File: config.mk
export PLATFORM = ihp-sg13g2
export DESIGN_NAME = bcd_scan_counter
export DESIGN_NICKNAME = d
export VERILOG_FILES = /design/src/rtl/bcd_scan_counter.sv
export SDC_FILE = /design/constraint.sdc
export NUM_CORES = 1
export LEC_CHECK = 0
export ABC_CLOCK_PERIOD_IN_PS = 1600
export BUFFER_PORTS_ARGS = -buffer_cell sg13g2_buf_2
export CORE_ASPECT_RATIO = 1.75
export CORE_MARGIN = 20
export CORE_UTILIZATION = 34
export DETAILED_ROUTE_END_ITERATION = 12
export PLACE_DENSITY = 0.59
export SLEW_MARGIN = 20
export SYNTH_ARGS = -nofsm -noshare
export SYNTH_HDL_FRONTEND = slang
export SYNTH_SLANG_ARGS = --single-unit
File: constraint.sdc
create_clock -name mclk -period 1.6 [get_ports mclk]
set_input_delay 0.24 -clock mclk [delete_from_list [all_inputs] [get_ports mclk]]
set_output_delay 0.24 -clock mclk [all_outputs]
set_load 0.02 [all_outputs]
File: src/rtl/bcd_scan_counter.sv
// -----------------------------------------------------------------------------
// bcd_scan_counter
//
// N-digit BCD up/down counter with a built-in step prescaler and a
// multiplexed, active-low 7-segment scan driver.
//
// Parameters
//   NDIG      number of BCD digits / anodes (1..8)
//   CNT_DIV   mclk cycles per count step (>=2)
//   SCAN_DIV  mclk cycles each digit stays lit (>=2)
//
// Ports
//   mclk       in   system clock, all logic on posedge
//   rst_n      in   asynchronous reset, active low
//   en         in   count enable, sampled on the step tick
//   up         in   1 = count up, 0 = count down
//   clr        in   synchronous clear of count and step prescaler
//   D0_a       out  anode select, active-low one-hot
//   D0_seg     out  segments {dp,g,f,e,d,c,b,a}, active low
//   count_bcd  out  current count, digit 0 in [3:0]
//   wrap       out  one-cycle pulse when the count wraps over its full range
//
// Build option
//   LEADING_ZERO_BLANK_EN  when defined, digits above the most significant
//                          nonzero digit are blanked (D0_seg=8'hFF) while the
//                          anode keeps cycling; digit 0 is always shown.
//                          count_bcd and wrap are identical in both builds.
// -----------------------------------------------------------------------------
module bcd_scan_counter #(
  parameter int NDIG     = 4,
  parameter int CNT_DIV  = 50000,
  parameter int SCAN_DIV = 50000
) (
  input  logic              mclk,
  input  logic              rst_n,
  input  logic              en,
  input  logic              up,
  input  logic              clr,
  output logic [NDIG-1:0]   D0_a,
  output logic [7:0]        D0_seg,
  output logic [4*NDIG-1:0] count_bcd,
  output logic              wrap
);

  localparam int CW = $clog2(CNT_DIV);
  localparam int SW = $clog2(SCAN_DIV);
  localparam int IW = (NDIG > 1) ? $clog2(NDIG) : 1;

  localparam logic [CW-1:0] CNT_LAST  = CW'(CNT_DIV - 1);
  localparam logic [SW-1:0] SCAN_LAST = SW'(SCAN_DIV - 1);
  localparam logic [IW-1:0] IDX_LAST  = IW'(NDIG - 1);

  // ---------------------------------------------------------------------------
  // State
  // ---------------------------------------------------------------------------
  logic [CW-1:0]     cpre_q, cpre_d;     // step prescaler
  logic [SW-1:0]     spre_q, spre_d;     // scan prescaler
  logic [IW-1:0]     idx_q, idx_d;       // digit currently selected
  logic [4*NDIG-1:0] count_q, count_d;
  logic              wrap_q, wrap_d;
  logic [NDIG-1:0]   an_q, an_d;
  logic [7:0]        seg_q, seg_d;

  logic              step_tick;
  logic              scan_tick;
  logic [4*NDIG:0]   inc_res;            // {carry_out, incremented count}
  logic [4*NDIG:0]   dec_res;            // {borrow_out, decremented count}
  logic [NDIG-1:0]   blank;              // per-digit leading-zero blanking
  logic [3:0]        digit_sel;
  logic              blank_sel;

  // ---------------------------------------------------------------------------
  // BCD arithmetic helpers. The carry/borrow out of the top digit is exactly
  // the full-range wrap condition (all 9s going up, all 0s going down).
  // ---------------------------------------------------------------------------
  function automatic logic [4*NDIG:0] bcd_inc(input logic [4*NDIG-1:0] v);
    logic [4*NDIG-1:0] r;
    logic              c;
    logic [3:0]        d;
    r = v;
    c = 1'b1;
    for (int k = 0; k < NDIG; k++) begin
      d = v[4*k +: 4];
      if (c) begin
        if (d >= 4'd9) begin
          r[4*k +: 4] = 4'd0;
        end else begin
          r[4*k +: 4] = d + 4'd1;
          c = 1'b0;
        end
      end
    end
    return {c, r};
  endfunction

  function automatic logic [4*NDIG:0] bcd_dec(input logic [4*NDIG-1:0] v);
    logic [4*NDIG-1:0] r;
    logic              b;
    logic [3:0]        d;
    r = v;
    b = 1'b1;
    for (int k = 0; k < NDIG; k++) begin
      d = v[4*k +: 4];
      if (b) begin
        if (d == 4'd0) begin
          r[4*k +: 4] = 4'd9;
        end else if (d > 4'd9) begin
          // Unreachable from reset; forces any corrupted digit back into range.
          r[4*k +: 4] = 4'd9;
          b = 1'b0;
        end else begin
          r[4*k +: 4] = d - 4'd1;
          b = 1'b0;
        end
      end
    end
    return {b, r};
  endfunction

  function automatic logic [7:0] seg_code(input logic [3:0] d);
    logic [7:0] s;
    case (d)
      4'd0:    s = 8'hC0;
      4'd1:    s = 8'hF9;
      4'd2:    s = 8'hA4;
      4'd3:    s = 8'hB0;
      4'd4:    s = 8'h99;
      4'd5:    s = 8'h92;
      4'd6:    s = 8'h82;
      4'd7:    s = 8'hF8;
      4'd8:    s = 8'h80;
      4'd9:    s = 8'h90;
      default: s = 8'hFF;
    endcase
    return s;
  endfunction

  // ---------------------------------------------------------------------------
  // Step prescaler and counter
  // ---------------------------------------------------------------------------
  assign step_tick = (cpre_q == CNT_LAST);

  always_comb begin
    inc_res = bcd_inc(count_q);
    dec_res = bcd_dec(count_q);
    cpre_d  = step_tick ? '0 : cpre_q + 1'b1;
    count_d = count_q;
    wrap_d  = 1'b0;
    // clr has priority over a coincident step tick.
    if (clr) begin
      cpre_d  = '0;
      count_d = '0;
    end else if (step_tick && en) begin
      if (up) begin
        {wrap_d, count_d} = inc_res;
      end else begin
        {wrap_d, count_d} = dec_res;
      end
    end
  end

  // ---------------------------------------------------------------------------
  // Leading-zero blanking mask
  // ---------------------------------------------------------------------------
`ifdef LEADING_ZERO_BLANK_EN
  logic nz_above;

  // Walk down from the top digit: a digit is blanked while every digit from
  // it upward is zero. Digit 0 is never blanked.
  always_comb begin
    blank    = '0;
    nz_above = 1'b0;
    for (int k = NDIG - 1; k >= 1; k--) begin
      if (count_q[4*k +: 4] != 4'd0) begin
        nz_above = 1'b1;
      end
      blank[k] = ~nz_above;
    end
  end
`else
  assign blank = '0;
`endif

  // ---------------------------------------------------------------------------
  // Scan prescaler and digit index
  // ---------------------------------------------------------------------------
  assign scan_tick = (spre_q == SCAN_LAST);

  always_comb begin
    spre_d = scan_tick ? '0 : spre_q + 1'b1;
    idx_d  = idx_q;
    if (scan_tick) begin
      idx_d = (idx_q == IDX_LAST) ? '0 : idx_q + 1'b1;
    end
  end

  // Select the digit about to be shown. A compare loop keeps a
  // non-power-of-two NDIG from ever indexing past the last digit.
  always_comb begin
    digit_sel = 4'd0;
    blank_sel = 1'b0;
    for (int k = 0; k < NDIG; k++) begin
      if (IW'(k) == idx_d) begin
        digit_sel = count_q[4*k +: 4];
        blank_sel = blank[k];
      end
    end
  end

  // Anode and segments are loaded together on the selecting edge, so they
  // never disagree; the count is sampled only then and held for the slot.
  always_comb begin
    an_d  = an_q;
    seg_d = seg_q;
    if (scan_tick) begin
      an_d  = ~(NDIG'(1) << idx_d);
      seg_d = blank_sel ? 8'hFF : seg_code(digit_sel);
    end
  end

  // ---------------------------------------------------------------------------
  // Registers
  // ---------------------------------------------------------------------------
  always_ff @(posedge mclk or negedge rst_n) begin
    if (!rst_n) begin
      cpre_q  <= '0;
      spre_q  <= '0;
      idx_q   <= '0;
      count_q <= '0;
      wrap_q  <= 1'b0;
      an_q    <= '1;
      seg_q   <= 8'hFF;
    end else begin
      cpre_q  <= cpre_d;
      spre_q  <= spre_d;
      idx_q   <= idx_d;
      count_q <= count_d;
      wrap_q  <= wrap_d;
      an_q    <= an_d;
      seg_q   <= seg_d;
    end
  end

  assign D0_a      = an_q;
  assign D0_seg    = seg_q;
  assign count_bcd = count_q;
  assign wrap      = wrap_q;

endmodule

File: ihp-sg13g2_excerpts/config.mk
# From ihp-sg13g2/config.mk (excerpt)
# A value set with ?= is a default, which the design's own settings replace.
export DONT_USE_CELLS += \
sg13g2_lgcp_1 \
sg13g2_sighold \
sg13g2_slgcp_1 \
sg13g2_dfrbp_2
export IO_PLACER_V ?= Metal2
export IO_PLACER_H ?= Metal3
export CORE_MARGIN ?= 17.5
export PLACE_DENSITY ?= 0.65
export MIN_ROUTING_LAYER    ?= Metal2
export MAX_ROUTING_LAYER    ?= Metal5
File: ihp-sg13g2_excerpts/tech.lef
# From ihp-sg13g2/lef/sg13g2_tech.lef (excerpt)
LAYER Metal1
  TYPE ROUTING ;
  DIRECTION HORIZONTAL ;
  PITCH 0.42 ;
  WIDTH 0.16 ;
END Metal1
LAYER Metal2
  TYPE ROUTING ;
  DIRECTION VERTICAL ;
  PITCH 0.48 ;
  WIDTH 0.20 ;
END Metal2
LAYER Metal3
  TYPE ROUTING ;
  DIRECTION HORIZONTAL ;
  PITCH 0.42 ;
  WIDTH 0.20 ;
END Metal3
LAYER Metal4
  TYPE ROUTING ;
  DIRECTION VERTICAL ;
  PITCH 0.48 ;
  WIDTH 0.20 ;
END Metal4
LAYER Metal5
  TYPE ROUTING ;
  DIRECTION HORIZONTAL ;
  PITCH 0.42 ;
  WIDTH 0.20 ;
END Metal5
# From ihp-sg13g2/lef/sg13g2_stdcell.lef (excerpt)
SITE CoreSite
  CLASS CORE ;
  SIZE 0.48 BY 3.78 ;
END CoreSite
File: ihp-sg13g2_excerpts/setRC.tcl
# From ihp-sg13g2/setRC.tcl (excerpt)
# kohm/um and pF/um, for estimates until the routed wires are extracted.
set_layer_rc -layer Metal2 -resistance 2.53519E-03 -capacitance 1.69121E-04
set_layer_rc -layer Metal3 -resistance 1.54329E-03 -capacitance 1.82832E-04
set_layer_rc -layer Metal4 -resistance 6.31424E-04 -capacitance 1.66454E-04
set_layer_rc -layer Metal5 -resistance 6.84051E-04 -capacitance 8.57431E-05
set_wire_rc -signal -resistance 2.07259E-03 -capacitance 1.73072E-04
set_wire_rc -clock -resistance 2.48603E-03 -capacitance 1.44812E-04
File: ihp-sg13g2_excerpts/cells.lib
/* Parts of the Liberty data used for synthesis and timing (excerpt, values as in the source). It
   holds, for a selection of cell families, the type with the most total area after synthesis of run
   1. Some cells of the worst setup path after synthesis of run 1 are included. Delay tables are
   given for some arcs of that path, cut to the rows and columns near its slews and loads. Where
   several tables fit an arc's edges, the slowest sets its delay; tables that set no delay on this
   path are left out. Everything else is left out. */
/* ihp-sg13g2/lib/sg13g2_stdcell_typ_1p20V_25C.lib */
library (sg13g2_stdcell_typ_1p20V_25C) {
  delay_model : table_lookup;
  capacitive_load_unit (1,pf);
  leakage_power_unit : "1pW";
  time_unit : "1ns";
  voltage_unit : "1V";
  nom_temperature : 25;
  nom_voltage : 1.2;
  operating_conditions (sg13g2_stdcell_typ_1p20V_25C) {
    process : 1;
    temperature : 25;
    voltage : 1.2;
  }
  lu_table_template (TIMING_DELAY_7x7ds1) {
    variable_1 : input_net_transition;
    variable_2 : total_output_net_capacitance;
  }
  cell (sg13g2_a21o_1) {
    area : 12.7008;
    pin (X) {
      direction : "output";
      function : "((A1*A2)+B1)";
      max_capacitance : 0.3;
      timing () {
        related_pin : "A2";
        timing_sense : positive_unate;
        timing_type : combinational;
        when : "!B1";
        cell_fall (TIMING_DELAY_7x7ds1) {
          index_1 ("0.0186, 0.0966");
          index_2 ("0.001, 0.0234");
          values ( \
            "0.100553, 0.165033", \
            "0.131804, 0.196942" \
          );
        }
      }
    }
    pin (A1) {
      direction : "input";
      capacitance : 0.00271758;
      rise_capacitance : 0.00270998;
      fall_capacitance : 0.00272519;
    }
    pin (A2) {
      direction : "input";
      capacitance : 0.00280734;
      rise_capacitance : 0.00285139;
      fall_capacitance : 0.00276328;
    }
    pin (B1) {
      direction : "input";
      capacitance : 0.00263163;
      rise_capacitance : 0.00269596;
      fall_capacitance : 0.00256731;
    }
  }
  cell (sg13g2_a21oi_1) {
    area : 9.072;
    cell_leakage_power : 114.477;
    pin (Y) {
      direction : "output";
      function : "!((A1*A2)+B1)";
      max_capacitance : 0.3;
    }
    pin (A1) {
      direction : "input";
      capacitance : 0.00301392;
      rise_capacitance : 0.00298592;
      fall_capacitance : 0.00304192;
    }
    pin (A2) {
      direction : "input";
      capacitance : 0.00304949;
      rise_capacitance : 0.00309582;
      fall_capacitance : 0.00300316;
    }
    pin (B1) {
      direction : "input";
      capacitance : 0.00287829;
      rise_capacitance : 0.0029488;
      fall_capacitance : 0.00280779;
    }
  }
  cell (sg13g2_buf_4) {
    area : 14.5152;
    pin (X) {
      direction : "output";
      function : "A";
      max_capacitance : 1.2;
      timing () {
        related_pin : "A";
        timing_sense : positive_unate;
        timing_type : combinational;
        cell_fall (TIMING_DELAY_7x7ds1) {
          index_1 ("0.0186, 0.0966");
          index_2 ("0.001, 0.0936");
          values ( \
            "0.0624446, 0.126646", \
            "0.0998451, 0.165055" \
          );
        }
      }
    }
    pin (A) {
      direction : "input";
      capacitance : 0.00370215;
      rise_capacitance : 0.0038592;
      fall_capacitance : 0.00354511;
    }
  }
  cell (sg13g2_dfrbpq_1) {
    area : 48.9888;
    cell_leakage_power : 510.516;
    pin (Q) {
      direction : "output";
      function : "IQ";
      max_capacitance : 0.3;
    }
    pin (CLK) {
      direction : "input";
      capacitance : 0.00276968;
      rise_capacitance : 0.00296935;
      fall_capacitance : 0.00253673;
    }
    pin (D) {
      direction : "input";
      capacitance : 0.00141962;
      rise_capacitance : 0.00140953;
      fall_capacitance : 0.00142972;
    }
    pin (RESET_B) {
      direction : "input";
      capacitance : 0.00508666;
      rise_capacitance : 0.00509659;
      fall_capacitance : 0.00507838;
    }
    ff (IQ,IQN) {
      clear : "RESET_B'";
      clocked_on : "CLK";
      next_state : "D";
    }
  }
  cell (sg13g2_nand2_1) {
    area : 7.2576;
    cell_leakage_power : 81.2456;
    pin (Y) {
      direction : "output";
      function : "!(A*B)";
      max_capacitance : 0.3;
    }
    pin (A) {
      direction : "input";
      capacitance : 0.00288593;
      rise_capacitance : 0.00292764;
      fall_capacitance : 0.00284422;
    }
    pin (B) {
      direction : "input";
      capacitance : 0.00297812;
      rise_capacitance : 0.00309603;
      fall_capacitance : 0.0028602;
    }
  }
  cell (sg13g2_nand3_1) {
    area : 9.072;
    pin (Y) {
      direction : "output";
      function : "!(A*B*C)";
      max_capacitance : 0.3;
      timing () {
        related_pin : "A";
        timing_sense : negative_unate;
        timing_type : combinational;
        cell_fall (TIMING_DELAY_7x7ds1) {
          index_1 ("0.0186, 0.0966");
          index_2 ("0.001, 0.0234");
          values ( \
            "0.0439296, 0.180243", \
            "0.0694206, 0.217081" \
          );
        }
      }
    }
    pin (A) {
      direction : "input";
      capacitance : 0.00287977;
      rise_capacitance : 0.00291574;
      fall_capacitance : 0.0028438;
    }
    pin (B) {
      direction : "input";
      capacitance : 0.00300949;
      rise_capacitance : 0.00311491;
      fall_capacitance : 0.00290407;
    }
    pin (C) {
      direction : "input";
      capacitance : 0.00297917;
      rise_capacitance : 0.00310025;
      fall_capacitance : 0.00285809;
    }
  }
  cell (sg13g2_nor2_1) {
    area : 7.2576;
    cell_leakage_power : 82.9235;
    pin (Y) {
      direction : "output";
      function : "!(A+B)";
      max_capacitance : 0.3;
    }
    pin (A) {
      direction : "input";
      capacitance : 0.00304068;
      rise_capacitance : 0.00301218;
      fall_capacitance : 0.00306918;
    }
    pin (B) {
      direction : "input";
      capacitance : 0.00291906;
      rise_capacitance : 0.00299277;
      fall_capacitance : 0.00284534;
    }
  }
  cell (sg13g2_o21ai_1) {
    area : 9.072;
    cell_leakage_power : 126.64;
    pin (Y) {
      direction : "output";
      function : "!((A1+A2)*B1)";
      max_capacitance : 0.3;
      timing () {
        related_pin : "A1";
        timing_sense : negative_unate;
        timing_type : combinational;
        cell_rise (TIMING_DELAY_7x7ds1) {
          index_1 ("0.0186, 0.0966, 0.174");
          index_2 ("0.001, 0.0234");
          values ( \
            "0.0668415, 0.223627", \
            "0.0953483, 0.256032", \
            "0.113884, 0.283765" \
          );
        }
      }
    }
    pin (A1) {
      direction : "input";
      capacitance : 0.00337155;
      rise_capacitance : 0.00346418;
      fall_capacitance : 0.00327892;
    }
    pin (A2) {
      direction : "input";
      capacitance : 0.0033406;
      rise_capacitance : 0.00352754;
      fall_capacitance : 0.00315366;
    }
    pin (B1) {
      direction : "input";
      capacitance : 0.00320963;
      rise_capacitance : 0.00329962;
      fall_capacitance : 0.00311964;
    }
  }
  cell (sg13g2_or2_1) {
    area : 9.072;
    pin (X) {
      direction : "output";
      function : "(A+B)";
      max_capacitance : 0.3;
      timing () {
        related_pin : "B";
        timing_sense : positive_unate;
        timing_type : combinational;
        cell_fall (TIMING_DELAY_7x7ds1) {
          index_1 ("0.0186, 0.0966");
          index_2 ("0.001, 0.0234");
          values ( \
            "0.0860163, 0.150795", \
            "0.117977, 0.183621" \
          );
        }
      }
    }
    pin (A) {
      direction : "input";
      capacitance : 0.00246875;
      rise_capacitance : 0.0024593;
      fall_capacitance : 0.00247819;
    }
    pin (B) {
      direction : "input";
      capacitance : 0.00229712;
      rise_capacitance : 0.00234896;
      fall_capacitance : 0.00224527;
    }
  }
}
Use of the excerpt's cells after synthesis of run 1.
Instances and area: dfrbpq_1 (number 62, area of all instances 3037.3 sq um); nor2_1 (number 71, area of all instances 515.3 sq um); a21oi_1 (number 37, area of all instances 335.7 sq um); nand2_1 (number 46, area of all instances 333.8 sq um); o21ai_1 (number 36, area of all instances 326.6 sq um); nand3_1 (number 21, area of all instances 190.5 sq um); buf_4 (number 4, area of all instances 58.1 sq um); or2_1 (number 6, area of all instances 54.4 sq um); a21o_1 (number 4, area of all instances 50.8 sq um); types not in the excerpt (23) (number 197, area of all instances 2124.4 sq um); all cells (number 484, area of all instances 7026.9 sq um).

Worst setup path after synthesis of run 1, arc by arc. Ideal clock, no wire load.

Path kind: register to register. Clock arrival at the launching flip-flop: 0.0000 ns.

Arc by arc: dfrbpq_1 (pins CLK to Q, transitions rise to rise, input transition 0.0000 ns, fanout 4, load capacitance 0.0140 pF, arc delay 0.1850 ns, arrival at the output 0.1850 ns); and4_1 (pins D to X, transitions rise to rise, input transition 0.0669 ns, fanout 1, load capacitance 0.0027 pF, arc delay 0.1632 ns, arrival at the output 0.3482 ns); buf_2 (pins A to X, transitions rise to rise, input transition 0.0381 ns, fanout 4, load capacitance 0.0136 pF, arc delay 0.0849 ns, arrival at the output 0.4331 ns); nand3_1 (pins A to Y, transitions rise to fall, input transition 0.0402 ns, fanout 1, load capacitance 0.0036 pF, arc delay 0.0668 ns, arrival at the output 0.4999 ns); buf_4 (pins A to X, transitions fall to fall, input transition 0.0594 ns, fanout 8, load capacitance 0.0254 pF, arc delay 0.0990 ns, arrival at the output 0.5990 ns); nor2_2 (pins B to Y, transitions fall to rise, input transition 0.0353 ns, fanout 8, load capacitance 0.0272 pF, arc delay 0.1179 ns, arrival at the output 0.7168 ns); mux2_1 (pins S to X, transitions rise to rise, input transition 0.1298 ns, fanout 1, load capacitance 0.0029 pF, arc delay 0.1294 ns, arrival at the output 0.8462 ns); nand4_1 (pins A to Y, transitions rise to fall, input transition 0.0323 ns, fanout 1, load capacitance 0.0036 pF, arc delay 0.0822 ns, arrival at the output 0.9284 ns); buf_4 (pins A to X, transitions fall to fall, input transition 0.0804 ns, fanout 10, load capacitance 0.0278 pF, arc delay 0.1109 ns, arrival at the output 1.0393 ns); or2_1 (pins B to X, transitions fall to fall, input transition 0.0377 ns, fanout 1, load capacitance 0.0036 pF, arc delay 0.1012 ns, arrival at the output 1.1406 ns); buf_4 (pins A to X, transitions fall to fall, input transition 0.0299 ns, fanout 5, load capacitance 0.0154 pF, arc delay 0.0779 ns, arrival at the output 1.2184 ns); a21o_1 (pins A2 to X, transitions fall to fall, input transition 0.0272 ns, fanout 4, load capacitance 0.0130 pF, arc delay 0.1386 ns, arrival at the output 1.3570 ns); o21ai_1 (pins A1 to Y, transitions fall to rise, input transition 0.0576 ns, fanout 1, load capacitance 0.0014 pF, arc delay 0.0840 ns, arrival at the output 1.4410 ns).

Data arrival time: 1.4410 ns. Data required time: 1.4728 ns. Slack: 0.0318 ns.

==> results.txt, run 1 <==
Starting Density: 34.97%
Worst relative slew slack: 87.70%
Seq pwr share: 49.0%
Fmax: 635.8 MHz
Drt drc: 0
Max_cap viols: 0
CP startpoint: spre_q[8]
Sw Ratio: 15.51%
Kind of critical path: register to register
RR Startpoint: spre_q[8]
Max-fanout violation count: 1
Drt total wl: 13370 um
# clock sinks: 62
Peak supply drop: 6.073 mV
Global Route Usage Sum: 5.602%
Min-delay worst type: primary input to asynchronous set/reset pin
CP Depth: 11
Critical path peak fanout: 7
CTS tree: built
Tap Count: 0
H-tree levels: 4
Hold buffers post-CTS: 0
Die X: 148.7 um
Worst path arrival time: 1.75 ns
Metal2 wire length: 7691 um
Number of global-route vias before repair: 3278
Total power: 0.004341 W
Gpl congestion: 0.4900
TritonRoute pass-1 iters: 5
Max stage delay cell, worst path: dfrbpq_1
Remaining antenna violation count: 0
Syn_area_per_cell: 14.52 um^2
HPWL after DPL: 10360 um
Largest net degree at the start of global routing: 17
Internal power: 0.003667 W
Primary FF master, synth: dfrbpq_1
Leak: 770.3 nW
Register Area: 3043 um^2
Metal3 WL: 4916 um
Via density: 6.188
Failing checks: max-fanout violations
CP endpoint kind: register
Ys Warns: 1
CP cell instances: and2_2, nand4_1, buf_1, buf_4, or4_1, and4_1, and2_1, or2_1, buf_2, a21oi_1, mux2_1
Switching Power: 0.0006733 W
Post-Synthesis Cell Area: 7027 um^2
Sequential cell area fraction in the yosys report: 43.22%
Final Hold Viols: 0
Root Driver: buf_8
Row cnt: 49
Die ar.: 34220 um^2
Synth area leader: dfrbpq_1
Syn_nets: 489
Area share of the largest cell type after synthesis: 43.22%
Syn-to-layout area delta: 19.47%
Combinational Power Share: 3.8%
Share of layout cells above drive strength 1: 13.61%
Post-route minimum period: 1.573 ns
Fin nets: 578
Clk slew on worst S/H paths: 0.03 ns
CTS Buffer Depth: 2
RSZ-0062 raised after global routing: yes
Core Util, Final: 41.78%
Total global routing overflow: 0
Clk Latency, worst-skew pair: 0.29 ns
Layout Skew: 0.008338 ns
P per Cell Area: 517.1 nW/um^2
Worst reg-to-reg path cell count: 11
Post-synthesis register bit count: 62
Ranking of synthesized cells by area: dfrbpq_1 43%, nor2_1 7.3%, a21oi_1 4.8%
Die height: 230.2 um
Clk network pwr share: 47.1%
CP Data Required Time: 1.77 ns
Filler cells: 1267
Area of the multi-input gates: 3551 um^2
Netlist cell types: 32
ANT cells: 0
Outcome: finished, violations left
# IOs: 34
Core Region: 20090 um^2
WL per Instance: 23.34 um
Final hold slack: 0.1628 ns
CP peak stage delay: 0.21 ns
Vias: 3546
Worst-margin pin slew: 0.3084 ns
Mapped Cells: 484
TritonCTS Buffers: 17
Crit path launch type: register
R2R Setup Slk: 0.03 ns
Worst path buffer plus inverter count: 3
PortBufs: 32
Top-count cell post-synth: nor2_1
CP delay by family, top: simple AND/OR/NAND/NOR gates
Initial antenna violation count: 0
Metal4 Wirelength: 753 um
Count of pins over their slew limit: 0
CP endpoint: D0_seg[4]
Final setup fails: 0
Most instantiated cells after synthesis: 71 x nor2_1, 62 x dfrbpq_1, 46 x nand2_1
First-pass GRT wire length: 21150 um
Crit Reg-Reg Endpoint: D0_seg[4]
Final period util: 98.30%
Initial drt markers: 216
## how the worst min path moves through the flow
stage,endpoint,slack [ns]
final,spre_q[2],0.16
after global placement,D0_seg[0],0.27
after CTS,spre_q[3],0.14
after global routing,spre_q[3],0.12
after detailed placement,D0_a[2],0.28
after floorplan,D0_seg[1],0.26
## worst reg2reg max path: cells and delay by family (launching register included)
kind	cells	stage delay, ns
flops	1	0.21
compound gates	1	0.08
mux	1	0.10
simple gates	6	0.78
buf+inv	3	0.29
## state kept, by name (all words and copies together) (netlist names)
name / count
cpre_q: 16
count_bcd: 16
D0_a: 4
idx_q: 2
wrap: 1
spre_q: 16
D0_seg: 7
## per-layer routing
metal | global-route usage [%] | part of all wire [%] | up-vias
Metal4 | 0.1362 | 5.6 | 2
Metal1 | - | - | 1859
Metal2 | 16.47 | 58 | 1562
Metal3 | 6.998 | 37 | 123
Metal5 | 0 | 0.075 | -
## cells in the final DEF (no fill, tap or decap), drive strengths merged, types with 7 or more instances in the layout
master	netlist	layout
a21oi	38	38
and2	8	8
and4	8	8
buf	45	132
dfrbpq	62	62
inv	21	23
mux2	11	11
nand2	46	46
nand3	21	21
nand4	10	10
nor2	73	73
nor2b	7	7
nor3	16	16
nor4	8	8
o21ai	36	36
xnor2	22	22
xor2	16	16
## timing repair
action | CTS | global route
pin swaps | 1 | 15
setup buffers | 1 | 12
gates resized for setup | 3 | 19
setup endpoints to repair | 7 | 14
cloned | 0 | 0
## cell families after synthesis
family | after synthesis | synth area share [%]
AO/OA/AOI/OAI | 86 | 11.69
flip-flops | 62 | 43.22
buffers and inverters | 66 | 6.765
AND/OR/NAND/NOR | 220 | 27.52
other | 1 | 0.1033
multiplexers | 11 | 2.840
XOR/XNOR | 38 | 7.849
## final cells by class
type / count / share of cell area [%]
clock inverters: 2 / 0.1297
multi-input cells: 355 / 42.30
flip-flops and latches: 62 / 36.24
inverters: 21 / 1.362
clock buffers: 17 / 8.926
repair buffers: 115 / 10.96
tie cells: 1 / 0.08645
## power by group through the flow
| stage | Clock [W] | Combinational, W | Sequential [W] |
|---|---|---|---|
| 3_5_place_dp | 0 | 0.000169 | 0.00215 |
| 5_1_grt | 0.00216 | 0.000190 | 0.00213 |
| 6_report | 0.00205 | 0.000167 | 0.00213 |
| 3_3_place_gp | 0 | 0.000166 | 0.00215 |
| 2_1_floorplan | 0 | 0.0000991 | 0.00215 |
| 4_1_cts | 0.00208 | 0.000170 | 0.00213 |
## through the flow
step	area [um^2]	cells	setup TNS (ns)	worst slack, ns
global route	8395	573	-0.2152	-0.04209
floorplan	7027	484	0	0.03184
global placement	7466	541	-0.3146	-0.06294
CTS	8239	561	0	0.001858
finish	8395	573	0	0.02722
detailed placement	7466	541	-0.3034	-0.06950
No activity file was read; power rests on OpenSTA's default activity.
==> run 2, diff against run 1 <==
- CORE_UTILIZATION: 34 -> 54
- CTS_CLUSTER_DIAMETER: unset -> 50
- PLACE_DENSITY: 0.59 -> 0.84
==> run 2 against run 1 <==
  * The run ends with max-fanout violations, negative setup slack unresolved
  * Worst hold slack worse by 0.026 ns
  * Routed wire length down 3.2%
  * First-iteration DRC count up 13%
  * Combinational power up 4%
  * Highest routed layer unchanged
==> results.txt, run 2 (synthesized netlist as in run 1, its figures left out) <==
Fmax: 621.3 MHz
Number of global-route vias before repair: 3299
P per Cell Area: 515.9 nW/um^2
Layout Skew: 0.01911 ns
Row cnt: 39
Max-fanout violation count: 1
Internal power: 0.003668 W
Switching Power: 0.0006746 W
Worst-margin pin slew: 0.2895 ns
Final hold slack: 0.1370 ns
Tap Count: 0
Metal2 usage in global routing: 23.39%
CTS tree: built
Leak: 321.7 nW
TritonRoute pass-1 iters: 4
HPWL after DPL: 9732 um
GRT busiest layer: Metal2
Combinational Power Share: 4.0%
Remaining antenna violation count: 0
Post-route minimum period: 1.610 ns
Commonest non-fill, non-tap cell in the layout: nor2_1
Max_cap viols: 0
Clk network pwr share: 47.0%
Clk slew on worst S/H paths: 0.03 ns
Worst slack, placed: 0.008945 ns
Sw Ratio: 15.53%
Seq pwr share: 49.0%
Outcome: finished, violations left
Syn-to-layout area delta: 19.78%
Initial antenna violation count: 0
Gpl congestion: 0.4839
# IOs: 34
Worst reg-to-reg path cell count: 10
# clock sinks: 62
Crit path launch type: register
Starting Density: 55.48%
GRT Metal4 Usage: 0.07843%
Die ar.: 24100 um^2
Vias: 3652
Placed insts: 538
Cell Area, Placed: 7466 um^2
H-tree levels: 4
Total global routing overflow: 0
Die height: 190.9 um
Failing checks: max-fanout violations, negative setup slack
Drt total wl: 12940 um
Final cell count without fillers: 571
Critical path peak fanout: 6
Final Hold Viols: 0
Peak supply drop: 3.192 mV
Core Region: 12670 um^2
Global Route Usage Sum: 7.679%
Worst hold stages: 2
TritonCTS Buffers: 17
PortBufs: 32
ANT cells: 0
Filler cells: 610
Worst setup margin: -0.009637 ns
CP endpoint kind: register
Fin nets: 576
Drt drc: 0
RSZ-0062 raised after global routing: yes
Initial drt markers: 244
Kind of critical path: register to register
Clk Latency, worst-skew pair: 0.30 ns
Final Cell Area: 8417 um^2
Share of layout cells above drive strength 1: 14.71%
Die X: 126.2 um
Worst relative slew slack: 88.45%
First-pass GRT wire length: 20740 um
Min-delay worst type: primary input to register
CTS Buffer Depth: 2
Final period util: 100.6%
Root Driver: buf_8
Count of pins over their slew limit: 0
Worst path arrival time: 1.77 ns
CP Data Required Time: 1.76 ns
Grt Metal3 use: 9.095%
Final setup fails: 2
Most frequent cells in the layout: 70 x nor2_1, 66 x buf_1, 61 x dfrbpq_1
Largest net degree at the start of global routing: 17
WL per Instance: 22.67 um
Via density: 6.396
run 2: changes by cell type in the layout (fill, tap and decap cells not counted):
| cell | before | now |
|---|---|---|
| a21oi_1 | 36 | 34 |
| buf_4 | 2 | 6 |
| dfrbpq_1 | 59 | 61 |
| and4_1 | 7 | 5 |
| a21oi_2 | 2 | 4 |
| nand2_1 | 43 | 44 |
| and4_2 | 1 | 3 |
| nand2_2 | 3 | 2 |
| buf_1 | 74 | 66 |
| dfrbpq_2 | 3 | 1 |
| buf_2 | 39 | 41 |
| nor2b_1 | 5 | 6 |
| nor2b_2 | 2 | 1 |
run 2: final timing paths:
path / startpoint / endpoint / slack (ns)
worst max-delay path: spre_q[8] / D0_seg[0] / -0.01
worst min-delay path: clr / count_bcd[4] / 0.14
worst max register to register: spre_q[8] / D0_seg[0] / -0.01
worst min register to register: D0_seg[1] / D0_seg[1] / 0.28
max in group asynchronous: rst_n / count_bcd[10] / 0.97
min in group asynchronous: rst_n / cpre_q[12] / 0.18
run 2: metrics by stage:
step	setup TNS, ns	util (%)	total power (W)
global route	-0.6907	66.45	0.004465
global placement	0	58.95	0.002308
floorplan	0	-	0.002245
finish	-0.01538	66.45	0.004343
CTS	0	65.21	0.004375
detailed placement	0	58.95	0.002314
run 2: final cells by class:
class | count | area [um^2] | share of cell area (%)
clock buffer | 17 | 749.3 | 8.903
clock inverter | 2 | 10.89 | 0.1293
inverter | 21 | 114.3 | 1.358
multi-input combinational | 355 | 3558 | 42.27
sequential | 62 | 3039 | 36.11
tie | 1 | 7.258 | 0.08623
timing repair buffer | 113 | 938.0 | 11.14
run 2: power by group through the flow:
| stage | clock (W) | combinational (W) | sequential [W] |
|---|---|---|---|
| 3_5_place_dp | 0 | 0.000171 | 0.00214 |
| 5_1_grt | 0.00214 | 0.000196 | 0.00213 |
| 3_3_place_gp | 0 | 0.000165 | 0.00214 |
| 2_1_floorplan | 0 | 0.0000991 | 0.00215 |
| 4_1_cts | 0.00208 | 0.000172 | 0.00213 |
| 6_report | 0.00204 | 0.000173 | 0.00213 |
run 2: what timing repair did:
action                                  in CTS  in global routing
hold buffers                                 0                  0
pin swaps                                    2                 18
setup buffers                                2                 12
endpoints found under the setup margin       5                 16
gates resized for setup                      4                 15
run 2: worst max-delay path, cell delays in order (launching register included):
cell,delay [ns]
dfrbpq_1,0.20
and2_1,0.13
nand4_1,0.14
buf_4,0.13
nor2_2,0.13
buf_1,0.11
or4_1,0.11
and4_2,0.22
nand2b_1,0.10
o21ai_1,0.12
o21ai_1,0.08
run 2: routing by layer:
metal	vias up	wire length (um)
Metal3	143	4600
Metal2	1656	7427
Metal1	1851	-
Metal4	2	909
Metal5	-	4
==> run 3, diff against run 2 <==
- PLACE_DENSITY: 0.84 -> 0.85
==> run 3 against run 2 <==
  * The run still ends with max-fanout violations, negative setup slack unresolved
  * Register-to-register slack worse by 0.04 ns
  * Combinational power down 3%
  * Largest power group unchanged
  * Non-clock buffer count down 6
  * Critical path type unchanged
  * Clock power about the same
  * Critical path depth unchanged
  * Power down 0.35%
  * Cell count down 1.1%
  * Sequential power about the same
  * Critical endpoint is now D0_seg[3]
  * Fmax down 2.3%
  * Routed wire length up 1.7%
==> results.txt, run 3 (synthesized netlist as in run 1, its figures left out) <==
Layout Skew: 0.008587 ns
Filler cells: 610
Starting Density: 55.48%
Final cell count without fillers: 565
Worst setup margin: -0.04818 ns
Final Cell Area: 8348 um^2
Post-route minimum period: 1.648 ns
R2R Setup Slk: -0.05 ns
Root Driver: buf_8
Number of global-route vias before repair: 3291
Leak: 325.8 nW
P per Cell Area: 518.4 nW/um^2
Final hold slack: 0.1415 ns
Area of the multi-input gates: 3554 um^2
Gpl congestion: 0.4878
Global Route Usage Sum: 7.598%
Via density: 6.561
Share of layout cells above drive strength 1: 13.10%
CTS Buffer Depth: 2
Crit path launch type: register
TritonCTS Buffers: 17
Commonest non-fill, non-tap cell in the layout: nor2_1
First-pass GRT wire length: 20640 um
# IOs: 34
Critical path peak fanout: 7
CP Data Required Time: 1.77 ns
Drt drc: 0
Kind of critical path: register to register
Vias: 3707
Final setup fails: 6
PortBufs: 32
Metal3 WL: 4758 um
Setup_tns: -0.1466 ns
Min-delay worst type: primary input to register
Fin nets: 570
Total global routing overflow: 0
Failing checks: max-fanout violations, negative setup slack
RSZ-0062 raised after global routing: yes
Clk slew on worst S/H paths: 0.03 ns
Worst-margin pin slew: 0.3058 ns
Max-fanout violation count: 1
Cell Area, Placed: 7450 um^2
Die ar.: 24100 um^2
Syn-to-layout area delta: 18.80%
Count of pins over their slew limit: 0
Worst path arrival time: 1.82 ns
HPWL after DPL: 9861 um
TritonRoute pass-1 iters: 4
Fmax: 606.7 MHz
Register Area: 3037 um^2
Largest net degree at the start of global routing: 17
Metal2 wire length: 7618 um
CTS tree: built
Outcome: finished, violations left
Core Region: 12670 um^2
Total power: 0.004327 W
WL per Instance: 23.30 um
Final Hold Viols: 0
Row cnt: 39
Max_cap viols: 0
Initial antenna violation count: 0
CP endpoint kind: register
Die X: 126.2 um
ANT cells: 0
Worst relative slew slack: 87.81%
Peak supply drop: 6.896 mV
Drt total wl: 13170 um
Initial drt markers: 281
Die height: 190.9 um
Most frequent cells in the layout: 71 x nor2_1, 65 x buf_1, 62 x dfrbpq_1
Metal4 Wirelength: 776 um
Remaining antenna violation count: 0
# clock sinks: 62
Placed insts: 538
Clk Latency, worst-skew pair: 0.29 ns
Final period util: 103.0%
Tap Count: 0
H-tree levels: 4
run 3: final timing paths:
check | from | depth (start not counted) | end
min in group asynchronous | rst_n | 1 | spre_q[2]
setup reg to reg | spre_q[3] | 10 | D0_seg[3]
hold reg to reg | D0_seg[1] | 2 | D0_seg[1]
setup / recovery | spre_q[3] | 10 | D0_seg[3]
max in group asynchronous | rst_n | 3 | D0_seg[3]
hold / removal | clr | 2 | count_bcd[12]
run 3: cell type report:
| class | count | share of cell area, % |
|---|---|---|
| multi-input cells | 355 | 42.58 |
| clock inverters | 2 | 0.1304 |
| repair buffers | 107 | 10.48 |
| inverters | 21 | 1.369 |
| tie cells | 1 | 0.08694 |
| flip-flops and latches | 62 | 36.38 |
| clock buffers | 17 | 8.976 |
run 3: per-layer routing:
| metal | share of wire (%) | global-route usage [%] | vias to the layer above |
|---|---|---|---|
| Metal3 | 36 | 9.229 | 153 |
| Metal2 | 58 | 22.92 | 1704 |
| Metal1 | - | - | 1846 |
| Metal5 | 0.084 | 0 | - |
| Metal4 | 5.9 | 0 | 4 |
run 3: timing repair:
action | CTS | global route
gates resized for setup | 1 | 15
pin swaps | 1 | 8
setup buffers | 0 | 9
endpoints found under the setup margin | 6 | 11
hold buffers | 0 | 0
gates cloned | 0 | 0
run 3: power by group:
part	total, W	internal (W)	switching [W]
combinational	0.000167	0.0000578	0.000109
clock	0.00203	0.00150	0.000537
sequential	0.00213	0.00211	0.0000149
total	0.00433	0.00367	0.000661
run 3: stage by stage:
step | utilization, % | worst slack [ns]
after floorplan | - | 0.03184
after global placement | 58.82 | 0.006392
after detailed placement | 58.82 | -0.04457
after CTS | 64.85 | 0.003339
after global routing | 65.91 | -0.1660
final | 65.91 | -0.04818
run 3: worst max-delay path, cell delays in order, from the launching register on:
cell and delay, ns:
dfrbpq_1 0.18, and4_1 0.20, nand3_1 0.21, nor2_2 0.17, buf_1 0.12, mux2_1 0.11, nand4_1 0.11, buf_4 0.12
or3_1 0.15, a21oi_1 0.09, o21ai_1 0.06
